[src/rtl/dl_ram_arbiter.sv]
// rtl/dl_ram_arbiter.sv - shares one external RAM port between the download path and the CPU
//
// Download bytes are queued in a small FIFO and always win arbitration. The CPU is
// held in reset while a download is active, while the FIFO holds data, and while
// a download write is in flight. Once all of these are clear, the CPU gets plain
// req/ack access to the RAM.
//
// Optional feature: define DL_CHECKSUM_EN to add a 16-bit running sum of the
// downloaded bytes. The sum is exposed on the checksum port.
//
// Ports:
//   clk, reset_n                         clock, asynchronous active-low reset
//   dl_active, dl_wr, dl_addr, dl_data   download stream (one-cycle write strobe)
//   cpu_req/we/addr/wdata                CPU request, level, held until cpu_ack
//   cpu_rdata, cpu_ack                   CPU read data, one-cycle completion pulse
//   cpu_reset                            active-high hold-in-reset for the CPU core
//   mem_req/we/addr/wdata                RAM request, registered, held until mem_ack
//   mem_rdata, mem_ack                   RAM read data, one-cycle completion pulse
//   checksum                             (DL_CHECKSUM_EN only) sum of downloaded bytes
//   overflow                             sticky flag: a download byte was dropped
module dl_ram_arbiter #(
    parameter int AW        = 25,
    parameter int DW        = 8,
    parameter int FIFO_LOG2 = 2
) (
    input  logic          clk,
    input  logic          reset_n,
    input  logic          dl_active,
    input  logic          dl_wr,
    input  logic [AW-1:0] dl_addr,
    input  logic [DW-1:0] dl_data,
    input  logic          cpu_req,
    input  logic          cpu_we,
    input  logic [AW-1:0] cpu_addr,
    input  logic [DW-1:0] cpu_wdata,
    output logic [DW-1:0] cpu_rdata,
    output logic          cpu_ack,
    output logic          cpu_reset,
    output logic          mem_req,
    output logic          mem_we,
    output logic [AW-1:0] mem_addr,
    output logic [DW-1:0] mem_wdata,
    input  logic [DW-1:0] mem_rdata,
    input  logic          mem_ack,
`ifdef DL_CHECKSUM_EN
    output logic [15:0]   checksum,
`endif
    output logic          overflow
);

    localparam int DEPTH = 1 << FIFO_LOG2;
    localparam logic [FIFO_LOG2:0] FULL_CNT = (FIFO_LOG2+1)'(DEPTH);

    typedef enum logic [1:0] {S_IDLE, S_DL, S_CPU} state_t;

    state_t state, state_nxt;

    logic [AW+DW-1:0]   fifo_mem [DEPTH];
    logic [FIFO_LOG2-1:0] wr_ptr, rd_ptr;
    logic [FIFO_LOG2:0] count;
    logic               fifo_empty, fifo_full, push, pop;
    logic [AW+DW-1:0]   head;
    logic               dl_active_q, dl_rise;

    logic          mem_req_nxt, mem_we_nxt, cpu_ack_nxt, cpu_reset_nxt;
    logic [AW-1:0] mem_addr_nxt;
    logic [DW-1:0] mem_wdata_nxt, cpu_rdata_nxt;

    assign fifo_empty = (count == '0);
    assign fifo_full  = (count == FULL_CNT);
    assign pop        = (state == S_IDLE) && !fifo_empty;
    // A full FIFO still accepts a byte when the head leaves in the same cycle.
    assign push       = dl_wr && (!fifo_full || pop);
    assign head       = fifo_mem[rd_ptr];
    assign dl_rise    = dl_active && !dl_active_q;

    // FIFO storage needs no reset; validity is tracked by count.
    always_ff @(posedge clk) begin
        if (push)
            fifo_mem[wr_ptr] <= {dl_addr, dl_data};
    end

    always_ff @(posedge clk or negedge reset_n) begin
        if (!reset_n) begin
            wr_ptr      <= '0;
            rd_ptr      <= '0;
            count       <= '0;
            overflow    <= 1'b0;
            dl_active_q <= 1'b0;
        end else begin
            dl_active_q <= dl_active;
            if (push)
                wr_ptr <= wr_ptr + 1'b1;
            if (pop)
                rd_ptr <= rd_ptr + 1'b1;
            if (push && !pop)
                count <= count + 1'b1;
            else if (pop && !push)
                count <= count - 1'b1;
            // A drop in the same cycle as a new download start is still reported.
            if (dl_wr && !push)
                overflow <= 1'b1;
            else if (dl_rise)
                overflow <= 1'b0;
        end
    end

    // State register; the RAM/CPU-side outputs are registered alongside it.
    always_ff @(posedge clk or negedge reset_n) begin
        if (!reset_n) begin
            state     <= S_IDLE;
            mem_req   <= 1'b0;
            mem_we    <= 1'b0;
            mem_addr  <= '0;
            mem_wdata <= '0;
            cpu_ack   <= 1'b0;
            cpu_rdata <= '0;
            cpu_reset <= 1'b1;
        end else begin
            state     <= state_nxt;
            mem_req   <= mem_req_nxt;
            mem_we    <= mem_we_nxt;
            mem_addr  <= mem_addr_nxt;
            mem_wdata <= mem_wdata_nxt;
            cpu_ack   <= cpu_ack_nxt;
            cpu_rdata <= cpu_rdata_nxt;
            cpu_reset <= cpu_reset_nxt;
        end
    end

    always_comb begin
        state_nxt = state;
        case (state)
            S_IDLE: begin
                if (!fifo_empty)
                    state_nxt = S_DL;
                else if (cpu_req && !cpu_reset)
                    state_nxt = S_CPU;
            end
            S_DL:    if (mem_ack) state_nxt = S_IDLE;
            S_CPU:   if (mem_ack) state_nxt = S_IDLE;
            default: state_nxt = S_IDLE;
        endcase
    end

    always_comb begin
        mem_req_nxt   = mem_req;
        mem_we_nxt    = mem_we;
        mem_addr_nxt  = mem_addr;
        mem_wdata_nxt = mem_wdata;
        cpu_ack_nxt   = 1'b0;
        cpu_rdata_nxt = cpu_rdata;
        // cpu_reset only gates new grants; an issued CPU access always completes.
        cpu_reset_nxt = dl_active || !fifo_empty || (state == S_DL);
        case (state)
            S_IDLE: begin
                if (!fifo_empty) begin
                    mem_req_nxt   = 1'b1;
                    mem_we_nxt    = 1'b1;
                    mem_addr_nxt  = head[AW+DW-1:DW];
                    mem_wdata_nxt = head[DW-1:0];
                end else if (cpu_req && !cpu_reset) begin
                    mem_req_nxt   = 1'b1;
                    mem_we_nxt    = cpu_we;
                    mem_addr_nxt  = cpu_addr;
                    mem_wdata_nxt = cpu_wdata;
                end
            end
            S_DL: begin
                if (mem_ack)
                    mem_req_nxt = 1'b0;
            end
            S_CPU: begin
                if (mem_ack) begin
                    mem_req_nxt = 1'b0;
                    cpu_ack_nxt = 1'b1;
                    if (!mem_we)
                        cpu_rdata_nxt = mem_rdata;
                end
            end
            default: ;
        endcase
    end

`ifdef DL_CHECKSUM_EN
    always_ff @(posedge clk or negedge reset_n) begin
        if (!reset_n)
            checksum <= 16'h0000;
        else if (dl_rise)
            checksum <= 16'h0000;
        else if (state == S_DL && mem_ack)
            checksum <= checksum + 16'(mem_wdata);
    end
`endif

endmodule

[config.mk]
export PLATFORM = asap7
export DESIGN_NAME = dl_ram_arbiter
export DESIGN_NICKNAME = d
export VERILOG_FILES = /design/src/rtl/dl_ram_arbiter.sv
export SDC_FILE = /design/constraint.sdc
export NUM_CORES = 1
export LEC_CHECK = 0
export BUFFER_PORTS_ARGS = -buffer_cell BUFx2_ASAP7_75t_R
export CAP_MARGIN = 15
export CORE_MARGIN = 1
export CORE_UTILIZATION = 52
export CORNER = BC
export DETAILED_ROUTE_END_ITERATION = 8
export PLACE_DENSITY_LB_ADDON = 0.25
export SLEW_MARGIN = 20
export SYNTH_ARGS = -nofsm -noshare
export SYNTH_HDL_FRONTEND = slang
export SYNTH_SLANG_ARGS = --single-unit
[constraint.sdc]
# times in ps, capacitances in fF
create_clock -name clk -period 211 [get_ports clk]
set_input_delay 42.2 -clock clk [delete_from_list [all_inputs] [get_ports clk]]
set_output_delay 42.2 -clock clk [all_outputs]
set_load 1 [all_outputs]
# --- After elaboration in Yosys (flattened, before gate mapping) ---
# Memories as Yosys holds them, arrays and structs flattened.
# Index checks and enable logic that the tools add are counted.
# Widths: inputs -> output; s select.
op_classes:
  bitwise_logic: 1
  add_sub_neg: 4
  mux: 22
  n_eq_ne: 6
  reduce_logical: 26
op_table:
  columns: ["operator", "n"]
  rows:
  - ["$mux 25", 2]
  - ["$mux 8", 2]
  - ["$mux 1", 11]
  - ["$logic_and 1x1->1", 7]
  - ["$logic_not 1->1", 6]
  - ["$mux 2", 3]
  - ["$mux 3", 2]
  - ["$reduce_and 3->1", 2]
  - ["$reduce_bool 2->1", 3]
  - ["$add 2x1->2 const B", 2]
  - ["$ne 2x1->1 const B", 2]
  - ["$pmux 2 s2", 1]
  - ["$reduce_and 2->1", 2]
  - ["$add 3x1->3 const B", 1]
  - ["$eq 3x3->1 const B", 1]
  - ["$logic_not 3->1", 1]
  - ["$logic_or 1x1->1", 3]
  - ["$ne 3x2->1 const B", 1]
  - ["$sub 3x1->3 const B", 1]
  - ["$eq 2x1->1 const B", 1]
  - ["$eq 2x2->1 const B", 1]
  - ["$logic_not 2->1", 1]
  - ["$pmux 1 s2", 1]
  - ["$reduce_or 2->1", 1]
  - ["$not 1->1", 1]
word_totals:
  out_inout_bits: 46
  n_memories: 1
  ff_bits: 56
  wordCells: 73
  inputBits: 81
  ram_bits: 132
memory_table:
  columns: ["memory", "words", "width", "rd", "rd_ports_with_merged_regs", "wr", "line_no", "rtl"]
  rows:
  - ["fifo_mem", 4, 33, 1, 0, 1, "58", "logic [AW+DW-1:0] fifo_mem [DEPTH];"]

# --- Longest topological paths before layout ---
# Gate-level depths: netlist (run 1).
depth:
  word_depth: 9
  depth_mapped: 7
  mapped_depth_nobuf: 4

# --- Worst setup path after synthesis (run 1) ---
# No wires, ideal clock.
synth_path:
  path_type: "reg2reg"
  from: "register state[0]"
  to: "memory fifo_mem[1][23] in the netlist's numbering"
  path_buffers: 3
  synth_period_minus_slack_ps: 182.7
  required_time_ps: 196.0
  setup_time_ps: 15.0
  stages_incl_launch_ff: 8
  arrival_ps: 167.7
  path_slack_ps: 28.3
  path_cell_list: "DFFASRHQNx1 > BUFx6f > AO21x2 > OA211x2 > BUFx6f > NAND2x2 > BUFx6f > AO21x2"
synth_between:
  elab_chain_len: 6
synth_lines:
  columns: ["item", "line_no", "rtl"]
  rows:
  - ["start, declared", "56", "state_t state, state_nxt;"]
  - ["start signal, assigned", "120", "state <= state_nxt;"]
  - ["$logic_not 2->1", "71", "assign pop = (state == S_IDLE) && !fifo_empty;"]
  - ["$logic_and 1x1->1", "71", null]
  - ["$logic_or 1x1->1", "73", "assign push = dl_wr && (!fifo_full || pop);"]
  - ["$logic_and 1x1->1", "73", null]
  - ["$mux 1", "79", "if (push)"]
  - ["$mux 1 (not written as such)", "80", "fifo_mem[wr_ptr] <= {dl_addr, dl_data};"]
  - ["end, declared", "58", null]
# Every way passes these cells.

# --- Worst setup path after layout (run 1) ---
layout_path:
  from: "register rd_ptr[1]"
  to: "register mem_addr[13]"
layout_between:
  elab_chain_len: 2
layout_lines:
  columns: ["item", "line_no", "rtl"]
  rows:
  - ["start, declared", "59", "logic [FIFO_LOG2-1:0] wr_ptr, rd_ptr;"]
  - ["start signal, assigned", "95", "rd_ptr <= rd_ptr + 1'b1;"]
  - ["$mem_v2 4x33", null, null]
  - ["$mux 25", "157", "if (!fifo_empty) begin"]
  - ["end signal, assigned", "123", "mem_addr <= mem_addr_nxt;"]
  - ["end, declared", "41", "output logic [AW-1:0] mem_addr,"]
# Every way passes these cells.
# A chain may end at the register's enable or synchronous reset.

==> flow_summary_export.csv, run 1 <==
group,metric,value,unit
placed_design,place_ws,16.1,ps
logic_synthesis,synth_compound_area_share,23.0,%
global_route,grt_pass1_wl,4190,microns
worst_setup_path,ff2ff_setup_slack,-3,ps
detailed_routing,vias,9430,
final_layout,multi_input_area,54.7,sq um
logic_synthesis,ys_async_sr_fraction,29.8,%
logic_synthesis,synthCells,989,
logic_synthesis,synthSimpleGateAreaFrac,18.6,%
logic_synthesis,synth_comb_area_leader,"compound AO/OA/AOI/OAI gates",
logic_synthesis,ys_seq_area_share,46.4,%
detailed_routing,drc,0,
floorplan,start_util,53.4,%
floorplan,die_y,17.7,microns
worst_setup_path,start_kind,"flip-flop",
logic_synthesis,synth-xor-area-share,0.747,%
clocking,cts_buffer_depth,2,
clocking,cts.clk_slew.worst_paths,15,ps
logic_synthesis,syn_avg_cell_area,0.130,sq um
global_route,grt_usage,10.2,%
job,maxCapViolCount,0,
worst_setup_path,required,261,ps
sta,worst_pin_slew,115,ps
placed_design,io_buffers,126,
sta,finalMaxSlewViolations,0,
min_path,hp-start,"cpu_addr[12]",
worst_setup_path,regToRegStartpoint,"rd_ptr[1]$_DFFE_PN0P_",
final_layout,fill_cells,1259,
logic_synthesis,synth_area_leaders,"DFFHQNx1 (30%), DFFASRHQNx1 (16%), AO21x1 (7.1%), OA211x2 (6.5%), NAND2x1 (5.6%)",
global_route,grt_max_degree,78,
sta,relSlewSlack,64.2,%
run_status,status,"complete, but fails checks",
sta,setup_ws,-3.36,ps
detailed_routing,drt_iter0_markers,234,
final_layout,fin_nets,1285,
logic_synthesis,yosys_warnings,1,
logic_synthesis,syn_area,129,sq um
logic_synthesis,ys.flop_type,"DFFHQNx1",
final_layout,fin_cells,1331,
worst_setup_path,cp_slowest_stage_delay,51,ps
floorplan,die_width,17.7,microns
power_and_ir_drop,leakagePower,85.0,nW
sta,clock.fmax,4670,MHz
min_path,hold_class,"input port to flip-flop",
detailed_routing,ant_nets,0,
run_status,violations,"setup timing",
final_layout,syn2layout_area_growth,16.4,%
detailed_routing,wl_m2,1130,microns
logic_synthesis,ys_types,28,
clocking,cts_tree,"done",
global_route,grt-ovfl-total,0,
logic_synthesis,yosysMostFrequentCell,"INVx1",
power_and_ir_drop,power.density,50300,nW/um^2
logic_synthesis,netlist_top_cells_count,"INVx1 (155), DFFHQNx1 (132), AO21x1 (104)",
detailed_routing,routed-wl-m4,308,microns
sta,finalCriticalPeriod,214,ps
placed_design,gp_congestion,0.559,
detailed_routing,wl_m3,1180,microns
detailed_routing,vias_per_cell,7.08,
worst_setup_path,worstPathArrival,264,ps
clocking,root_buffer,"BUFx4",
sta,skew,4.27,ps
sta,hold_viol_final,0,
worst_setup_path,path_cells,"BUFx3 -> BUFx6f -> NAND2x1 -> OA211x2 -> OR3x1 -> AO32x1",
final_layout,final-seq-area,59.7,sq um
floorplan,design.core.area,241,sq um
logic_synthesis,synth_seq_cells,188,
detailed_routing,first_pass_iters,4,
final_layout,utilization,62.2,%
sta,rsz0062_at_grt,"false",
worst_setup_path,startpoint,"rd_ptr[1]$_DFFE_PN0P_",
clocking,htreeDepth,4,
clocking,cts-buffers-inserted,17,
clocking,clock_sinks,188,
floorplan,row_count,57,
detailed_routing,routedWlPerCell,2.03,microns
sta,whs,3.30,ps
logic_synthesis,synth_top_area_share,29.9,%
placed_design,hpwl,1770,microns
worst_setup_path,critPathCaptureType,"flip-flop",
placed_design,dp.cells,1241,
worst_setup_path,critPathMaxFanout,56,
sta,period_share,102,%
floorplan,ios,127,
detailed_routing,drt_wl_total,2700,microns
power_and_ir_drop,power,7.54,mW
floorplan,die_area,315,sq um
logic_synthesis,synth_top_area_cell,"DFFHQNx1",
global_route,grt_pass1_vias,8285,
power_and_ir_drop,irDropWorstVdd,19.8,mV
final_layout,drive_above_1_share,34.3,%
clocking,clock_latency,64,ps
worst_setup_path,cp_slowest_cell,"DFFASRHQNx1",
final_layout,antennaDiodeCount,0,
sta,finalSetupViolCount,2,
worst_setup_path,path_class,"flip-flop to flip-flop",
logic_synthesis,synth-adder-area-share,0,%
-- final timing paths --
check | to | cells after the start
setup / recovery | mem_addr[13]$_DFFE_PN0P_ | 6
hold / removal | mem_addr[12]$_DFFE_PN0P_ | 3
setup reg to reg | mem_addr[13]$_DFFE_PN0P_ | 6
hold reg to reg | fifo_mem[1][18]$_DFFE_PP_ | 1
max in group asynchronous | mem_addr[4]$_DFFE_PN0P_ | 4
min in group asynchronous | cpu_reset$_DFF_PN1_ | 3
-- report_power, final --
| part | switching (mW) | internal, mW | total, mW |
|---|---|---|---|
| clock | 0.529 | 0.577 | 1.11 |
| combinational | 1.69 | 1.91 | 3.60 |
| sequential | 0.384 | 2.45 | 2.84 |
| total | 2.60 | 4.94 | 7.54 |
-- critical path, delay by kind of cell (launching register included) --
kind / cells / cell delay (ps)
simple gates: 2 / 38
flops: 1 / 51
buf+inv: 2 / 38
compound gates: 2 / 41
-- layout make-up --
class / instances / share of cell area (%)
clock inverter: 10 / 0.778
clock buffer: 22 / 2.79
tie: 56 / 1.63
tap: 114 / 2.22
sequential: 188 / 39.9
inverter: 155 / 4.52
timing repair buffer: 220 / 11.7
multi-input combinational: 566 / 36.5
-- layout by cell type, fill, tap and decap left out, types with 25 or more instances in the layout --
master,synthesis,routed
NAND2x1,83,81
AO32x1,33,33
NOR2x1,66,66
AND3x1,73,73
AO21x2,60,60
TIEHIx1,1,56
AO21x1,104,104
OR3x1,37,37
DFFASRHQNx1,56,56
BUFx3,12,25
BUFx2,43,183
DFFHQNx1,132,132
INVx1,155,155
OA211x2,72,72
-- stage by stage --
| stage | TNS [ps] | cell area [sq um] |
|---|---|---|
| finish | -5.54 | 150 |
| global route | 0 | 150 |
| CTS | 0 | 149 |
| detailed placement | 0 | 140 |
| global placement | 0 | 140 |
| floorplan | 0 | 131 |
-- cells by family after synthesis --
family / count (synthesis)
buffers and inverters: 234
and+or+nand+nor: 271
AOI/OAI and AO/OA: 289
xor gates and xnor gates: 6
DFF: 188
other: 1
-- timing repair --
item	4_1_cts	5_1_grt
setup buffers	0	1
hold buffers	47	10
endpoints found under the hold margin	86	10
resized for setup	0	2
setup endpoints to repair	0	9
-- routing by layer --
metal / track usage, % / part of all wire [%]
M7: 0 / 0
M6: 0 / 0
M5: 2.89 / 3.0
M4: 2.53 / 11
M3: 18.4 / 44
M2: 26.7 / 42
-- sequential cells by signal (all words and copies together) (netlist names), 2 cells and up --
register	cells
mem_wdata	8
rd_ptr	2
wr_ptr	2
state	2
fifo_mem	132
mem_addr	25
count	3
cpu_rdata	8
Note: power is estimated with default switching activity, not from simulation.
==> run 2: changes to the inputs <==
--- a/config.mk
+++ b/config.mk
@@ -5,12 +5,12 @@
 export SDC_FILE = /design/constraint.sdc
 export NUM_CORES = 1
 export LEC_CHECK = 0
-export BUFFER_PORTS_ARGS = -buffer_cell BUFx2_ASAP7_75t_R
 export CAP_MARGIN = 15
 export CORE_MARGIN = 1
-export CORE_UTILIZATION = 52
+export CORE_UTILIZATION = 40
 export CORNER = BC
 export DETAILED_ROUTE_END_ITERATION = 8
+export DONT_BUFFER_PORTS = 1
 export PLACE_DENSITY_LB_ADDON = 0.25
 export SLEW_MARGIN = 20
 export SYNTH_ARGS = -nofsm -noshare
==> flow_summary_export.csv, run 2 (synthesized netlist as in run 1, its figures left out) <==
group,metric,value,unit
global_route,grt_max_degree,57,
detailed_routing,routed-wl-m4,310,microns
placed_design,dp.cells,1142,
sta,setup_tns,0,ps
sta,worst_pin_slew,195,ps
power_and_ir_drop,power.density,51000,nW/um^2
floorplan,die_area,398,sq um
floorplan,die_width,19.9,microns
global_route,grt_pass1_wl,4440,microns
detailed_routing,routedWlPerCell,2.17,microns
detailed_routing,wl_m2,1260,microns
sta,finalSetupViolCount,0,
power_and_ir_drop,intPower,4.98,mW
final_layout,drive_above_1_share,33.9,%
worst_setup_path,start_kind,"flip-flop",
final_layout,syn2layout_area_growth,16.1,%
global_route,grt_pass1_vias,8335,
final_layout,fill_cells,1646,
power_and_ir_drop,pwr-share-comb,48.5,%
placed_design,io_buffers,0,
placed_design,hpwl,1890,microns
job,maxCapViolCount,0,
clocking,cts.clk_slew.worst_paths,15,ps
final_layout,mostFrequentLayoutCell,"BUFx2",
sta,rsz0062_at_grt,"false",
clocking,htreeDepth,4,
worst_setup_path,critPathMaxFanout,14,
min_path,hold_class,"input port to flip-flop",
final_layout,reg_top3,"fifo_mem (132), mem_addr (25)",
sta,finalCriticalPeriod,202,ps
clocking,cts_resized,0,
clocking,cts-buffers-inserted,17,
sta,period_share,95.6,%
detailed_routing,vias_per_cell,7.05,
sta,hold_viol_final,0,
power_and_ir_drop,irDropWorstVdd,12.2,mV
clocking,cts_buffer_depth,2,
power_and_ir_drop,switchingPower,2.65,mW
final_layout,multi_input_area,54.5,sq um
detailed_routing,drt_wl_total,2920,microns
placed_design,gp_congestion,0.555,
final_layout,layout_common_cells,"BUFx2 (174), INVx1 (155), DFFHQNx1 (132)",
power_and_ir_drop,p_seq_share,37.1,%
worst_setup_path,worstPathArrival,259,ps
power_and_ir_drop,leakagePower,84.7,nW
global_route,grt_usage,8.95,%
sta,clock.fmax,4950,MHz
final_layout,fin_cells,1345,
power_and_ir_drop,power.share.clock,14.4,%
detailed_routing,maxUsedRoutingLayer,"M5",
sta,finalMaxSlewViolations,0,
worst_setup_path,critPathCaptureType,"flip-flop",
detailed_routing,drc,0,
floorplan,die_y,19.9,microns
run_status,status,"finished clean",
power_and_ir_drop,power,7.63,mW
sta,relSlewSlack,39.1,%
global_route,grt-ovfl-total,0,
worst_setup_path,required,268,ps
floorplan,start_util,40.4,%
detailed_routing,drt_iter0_markers,245,
power_and_ir_drop,switching_share,34.7,%
clocking,root_buffer,"BUFx4",
final_layout,final-seq-area,59.7,sq um
floorplan,design.core.area,319,sq um
detailed_routing,ant_nets,0,
sta,skew,5.22,ps
final_layout,antennaDiodeCount,0,
final_layout,largest-register,"fifo_mem",
detailed_routing,vias,9484,
detailed_routing,first_pass_iters,4,
floorplan,ios,127,
clocking,clock_latency,65,ps
clocking,clock_sinks,188,
floorplan,row_count,66,
clocking,cts_tree,"done",
clocking,cts_hold_buffers,171,
detailed_routing,wl_m3,1280,microns
final_layout,fin_nets,1282,
worst_setup_path,path_class,"flip-flop to flip-flop",
final_layout,largest_register_ffs,132,
clocking,cts_setup_buffers,0,
==> run 2: cell count changes in the layout (fill, tap and decap cells not counted), moves of 2 or more <==
| cell | change |
|---|---|
| INVx6 | +3 |
| BUFx8 | -2 |
| BUFx4f | -2 |
| BUFx3 | +8 |
| BUFx2 | -9 |
| NAND2x2 | -2 |
| NAND2x1 | +2 |
| INVx4 | -2 |
==> run 2: power by group through the flow <==
stage                     clock [mW]  combinational (mW)  sequential [mW]
after floorplan                    0                3.14             2.83
after global placement             0                3.39             2.87
after detailed placement           0                3.40             2.87
after CTS                       1.11                3.69             2.83
after global routing            1.15                3.89             2.86
final                           1.10                3.70             2.83
==> run 2: final timing paths <==
check | depth (start not counted) | endpoint | slack (ps) | from
max | 6 | fifo_mem[3][28]$_DFFE_PP_ | 9 | count[2]$_DFFE_PN0P_
min | 3 | mem_addr[16]$_DFFE_PN0P_ | 3 | cpu_addr[16]
max reg2reg | 6 | fifo_mem[3][28]$_DFFE_PP_ | 9 | count[2]$_DFFE_PN0P_
min reg2reg | 1 | fifo_mem[1][18]$_DFFE_PP_ | 37 | fifo_mem[1][18]$_DFFE_PP_
max in group asynchronous | 1 | cpu_reset$_DFF_PN1_ | 121 | reset_n
min in group asynchronous | 1 | mem_addr[23]$_DFFE_PN0P_ | 21 | reset_n
==> run 2: per-layer routing <==
metal	track usage (%)	up-vias
M4	2.55	74
M7	0	-
M1	-	3655
M2	22.8	5186
M6	0	0
M5	2.03	0
M3	16.6	569
==> run 2: through the flow <==
step / hold slack [ps] / worst slack [ps] / area (sq um) / utilization, %
after floorplan: 16.4 / 28.3 / 131 / -
after global placement: 27.0 / 22.2 / 132 / 41.4
after detailed placement: 27.1 / 20.6 / 132 / 41.4
after CTS: 0.182 / 10.5 / 149 / 46.9
after global routing: 0.205 / 2.09 / 150 / 46.9
final: 2.94 / 9.18 / 150 / 46.9
==> run 2: worst max-delay path, stage by stage, from the launching register on <==
cell and delay (ps):
DFFASRHQNx1 51, AO21x2 28, OA211x2 41, BUFx3 32, NOR2x1 11, AO21x1 13
BUFx2 13
==> run 2: layout make-up <==
type / count / area share [%]
clock buffer: 21 / 2.66
clock inverter: 10 / 0.683
inverter: 155 / 4.53
multi-input combinational: 566 / 36.5
sequential: 188 / 39.9
tap: 132 / 2.57
tie: 56 / 1.64
timing repair buffer: 217 / 11.5
==> run 3: changes to the inputs <==
--- a/config.mk
+++ b/config.mk
@@ -11,8 +11,7 @@
 export CORNER = BC
 export DETAILED_ROUTE_END_ITERATION = 8
 export DONT_BUFFER_PORTS = 1
-export PLACE_DENSITY_LB_ADDON = 0.25
-export SLEW_MARGIN = 20
+export PLACE_DENSITY = 0.65
 export SYNTH_ARGS = -nofsm -noshare
 export SYNTH_HDL_FRONTEND = slang
 export SYNTH_SLANG_ARGS = --single-unit
==> flow_summary_export.csv, run 3 (synthesized netlist as in run 1, its figures left out) <==
group,metric,value,unit
run_status,status,"finished clean",
sta,worst_pin_slew,201,ps
global_route,grt_pass1_wl,4370,microns
sta,hold_viol_final,0,
clocking,clock_latency,65,ps
sta,whs,3.52,ps
sta,relSlewSlack,37.2,%
final_layout,fill_cells,1614,
final_layout,design_area,150,sq um
detailed_routing,routedWlPerCell,2.12,microns
power_and_ir_drop,irDropWorstVdd,17.4,mV
sta,skew,5.19,ps
worst_setup_path,critPathCaptureType,"flip-flop",
floorplan,die_y,19.9,microns
sta,period_share,97.7,%
detailed_routing,first_pass_iters,4,
global_route,grt_usage,8.75,%
global_route,grt_pass1_vias,8468,
placed_design,hpwl,1890,microns
final_layout,multi_input_area,54.5,sq um
global_route,grt_max_degree,57,
final_layout,drive_above_1_share,33.8,%
floorplan,start_util,40.4,%
floorplan,die_width,19.9,microns
clocking,cts_buffer_depth,2,
final_layout,largest-register,"fifo_mem",
final_layout,layout_common_cells,"BUFx2 (172), INVx1 (155), DFFHQNx1 (132)",
sta,setup_tns,0,ps
worst_setup_path,regToRegStartpoint,"state[0]$_DFFE_PN0P_",
min_path,holdPathStages,3,
job,maxCapViolCount,0,
clocking,cts_setup_buffers,0,
global_route,grt-ovfl-total,0,
detailed_routing,drt_wl_total,2850,microns
final_layout,fin_nets,1279,
detailed_routing,vias_per_cell,7.06,
worst_setup_path,rr_worst_depth,6,
placed_design,placed_area,132,sq um
floorplan,design.core.area,319,sq um
clocking,htreeDepth,4,
sta,clock.fmax,4850,MHz
worst_setup_path,critPathMaxFanout,21,
clocking,cts.clk_slew.worst_paths,13,ps
worst_setup_path,startpoint,"state[0]$_DFFE_PN0P_",
floorplan,ios,127,
detailed_routing,vias,9477,
placed_design,io_buffers,0,
final_layout,syn2layout_area_growth,16.6,%
worst_setup_path,start_kind,"flip-flop",
clocking,clock_sinks,188,
final_layout,mostFrequentLayoutCell,"BUFx2",
sta,rsz0062_at_grt,"false",
detailed_routing,drt_iter0_markers,236,
worst_setup_path,path_class,"flip-flop to flip-flop",
power_and_ir_drop,leakagePower,85.4,nW
sta,finalMaxSlewViolations,0,
detailed_routing,ant_nets,0,
final_layout,largest_register_ffs,132,
detailed_routing,drc,0,
clocking,cts_tree,"done",
min_path,hp-start,"cpu_addr[1]",
final_layout,reg_top3,"fifo_mem (132), mem_addr (25)",
clocking,root_buffer,"BUFx4",
sta,finalSetupViolCount,0,
final_layout,antennaDiodeCount,0,
clocking,cts_resized,0,
power_and_ir_drop,power.density,51400,nW/um^2
min_path,hold_class,"input port to flip-flop",
placed_design,gp_congestion,0.555,
floorplan,row_count,66,
worst_setup_path,required,267,ps
clocking,cts-buffers-inserted,17,
floorplan,die_area,398,sq um
final_layout,final-seq-area,59.7,sq um
sta,finalCriticalPeriod,206,ps
worst_setup_path,worstPathArrival,262,ps
## run 3: cell types whose count changed in the layout (fill, tap and decap cells not counted)
cell / delta
INVx5: -1
BUFx24: +3
BUFx2: -2
BUFx6f: -1
BUFx4f: +3
BUFx12: -1
BUFx4: +1
INVx6: -4
## run 3: repair_timing
item	4_1_cts	5_1_grt
endpoints found under the setup margin	0	0
hold endpoints to repair	238	10
hold buffers	160	10
## run 3: power by group
group / switching [mW] / leakage (nW) / internal, mW
Combinational: 1.71 / 52.7 / 1.93
Sequential: 0.380 / 27.2 / 2.46
Clock: 0.517 / 5.57 / 0.740
## run 3: layer usage
layer | GRT usage, % | vias to the layer above | wire length (microns)
M4 | 2.28 | 86 | 313
M3 | 16.3 | 605 | 1260
M6 | 0 | 0 | 0
M7 | 0 | - | 0
M5 | 2.13 | 0 | 73
M2 | 22.2 | 5136 | 1200
M1 | - | 3650 | -
## run 3: final timing paths
check | to | slack (ps)
max reg2reg | fifo_mem[3][17]$_DFFE_PP_ | 5
min in group asynchronous | cpu_rdata[4]$_DFFE_PN0P_ | 17
max in group asynchronous | cpu_reset$_DFF_PN1_ | 122
min | mem_addr[1]$_DFFE_PN0P_ | 4
min reg2reg | fifo_mem[1][18]$_DFFE_PP_ | 37
max | fifo_mem[3][17]$_DFFE_PP_ | 5
## run 3: worst max-delay path, cell delays in order (launching register included)
cell and delay (ps):
DFFASRHQNx1 53, AO21x2 31, OA211x2 42, BUFx6f 26, NOR2x1 11, AO21x1 13, BUFx2 13
## run 3: metrics by stage
stage	util (%)	std cells	power, mW	setup slack [ps]
after floorplan	-	1044	5.97	28.3
after global placement	41.4	1141	6.23	16.0
after detailed placement	41.4	1141	6.26	13.9
after CTS	46.9	1333	7.73	10.0
after global routing	47.2	1343	7.99	0.439
final	47.2	1343	7.73	4.81
## run 3: layout make-up
type                            instances  share of cell area (%)
Multi-Input combinational cell        566                    36.3
Clock buffer                           27                    3.67
Clock inverter                          5                   0.301
Timing Repair Buffer                  214                    11.2
Tie cell                               56                    1.63
Inverter                              155                    4.51
Sequential cell                       188                    39.8
Tap cell                              132                    2.56
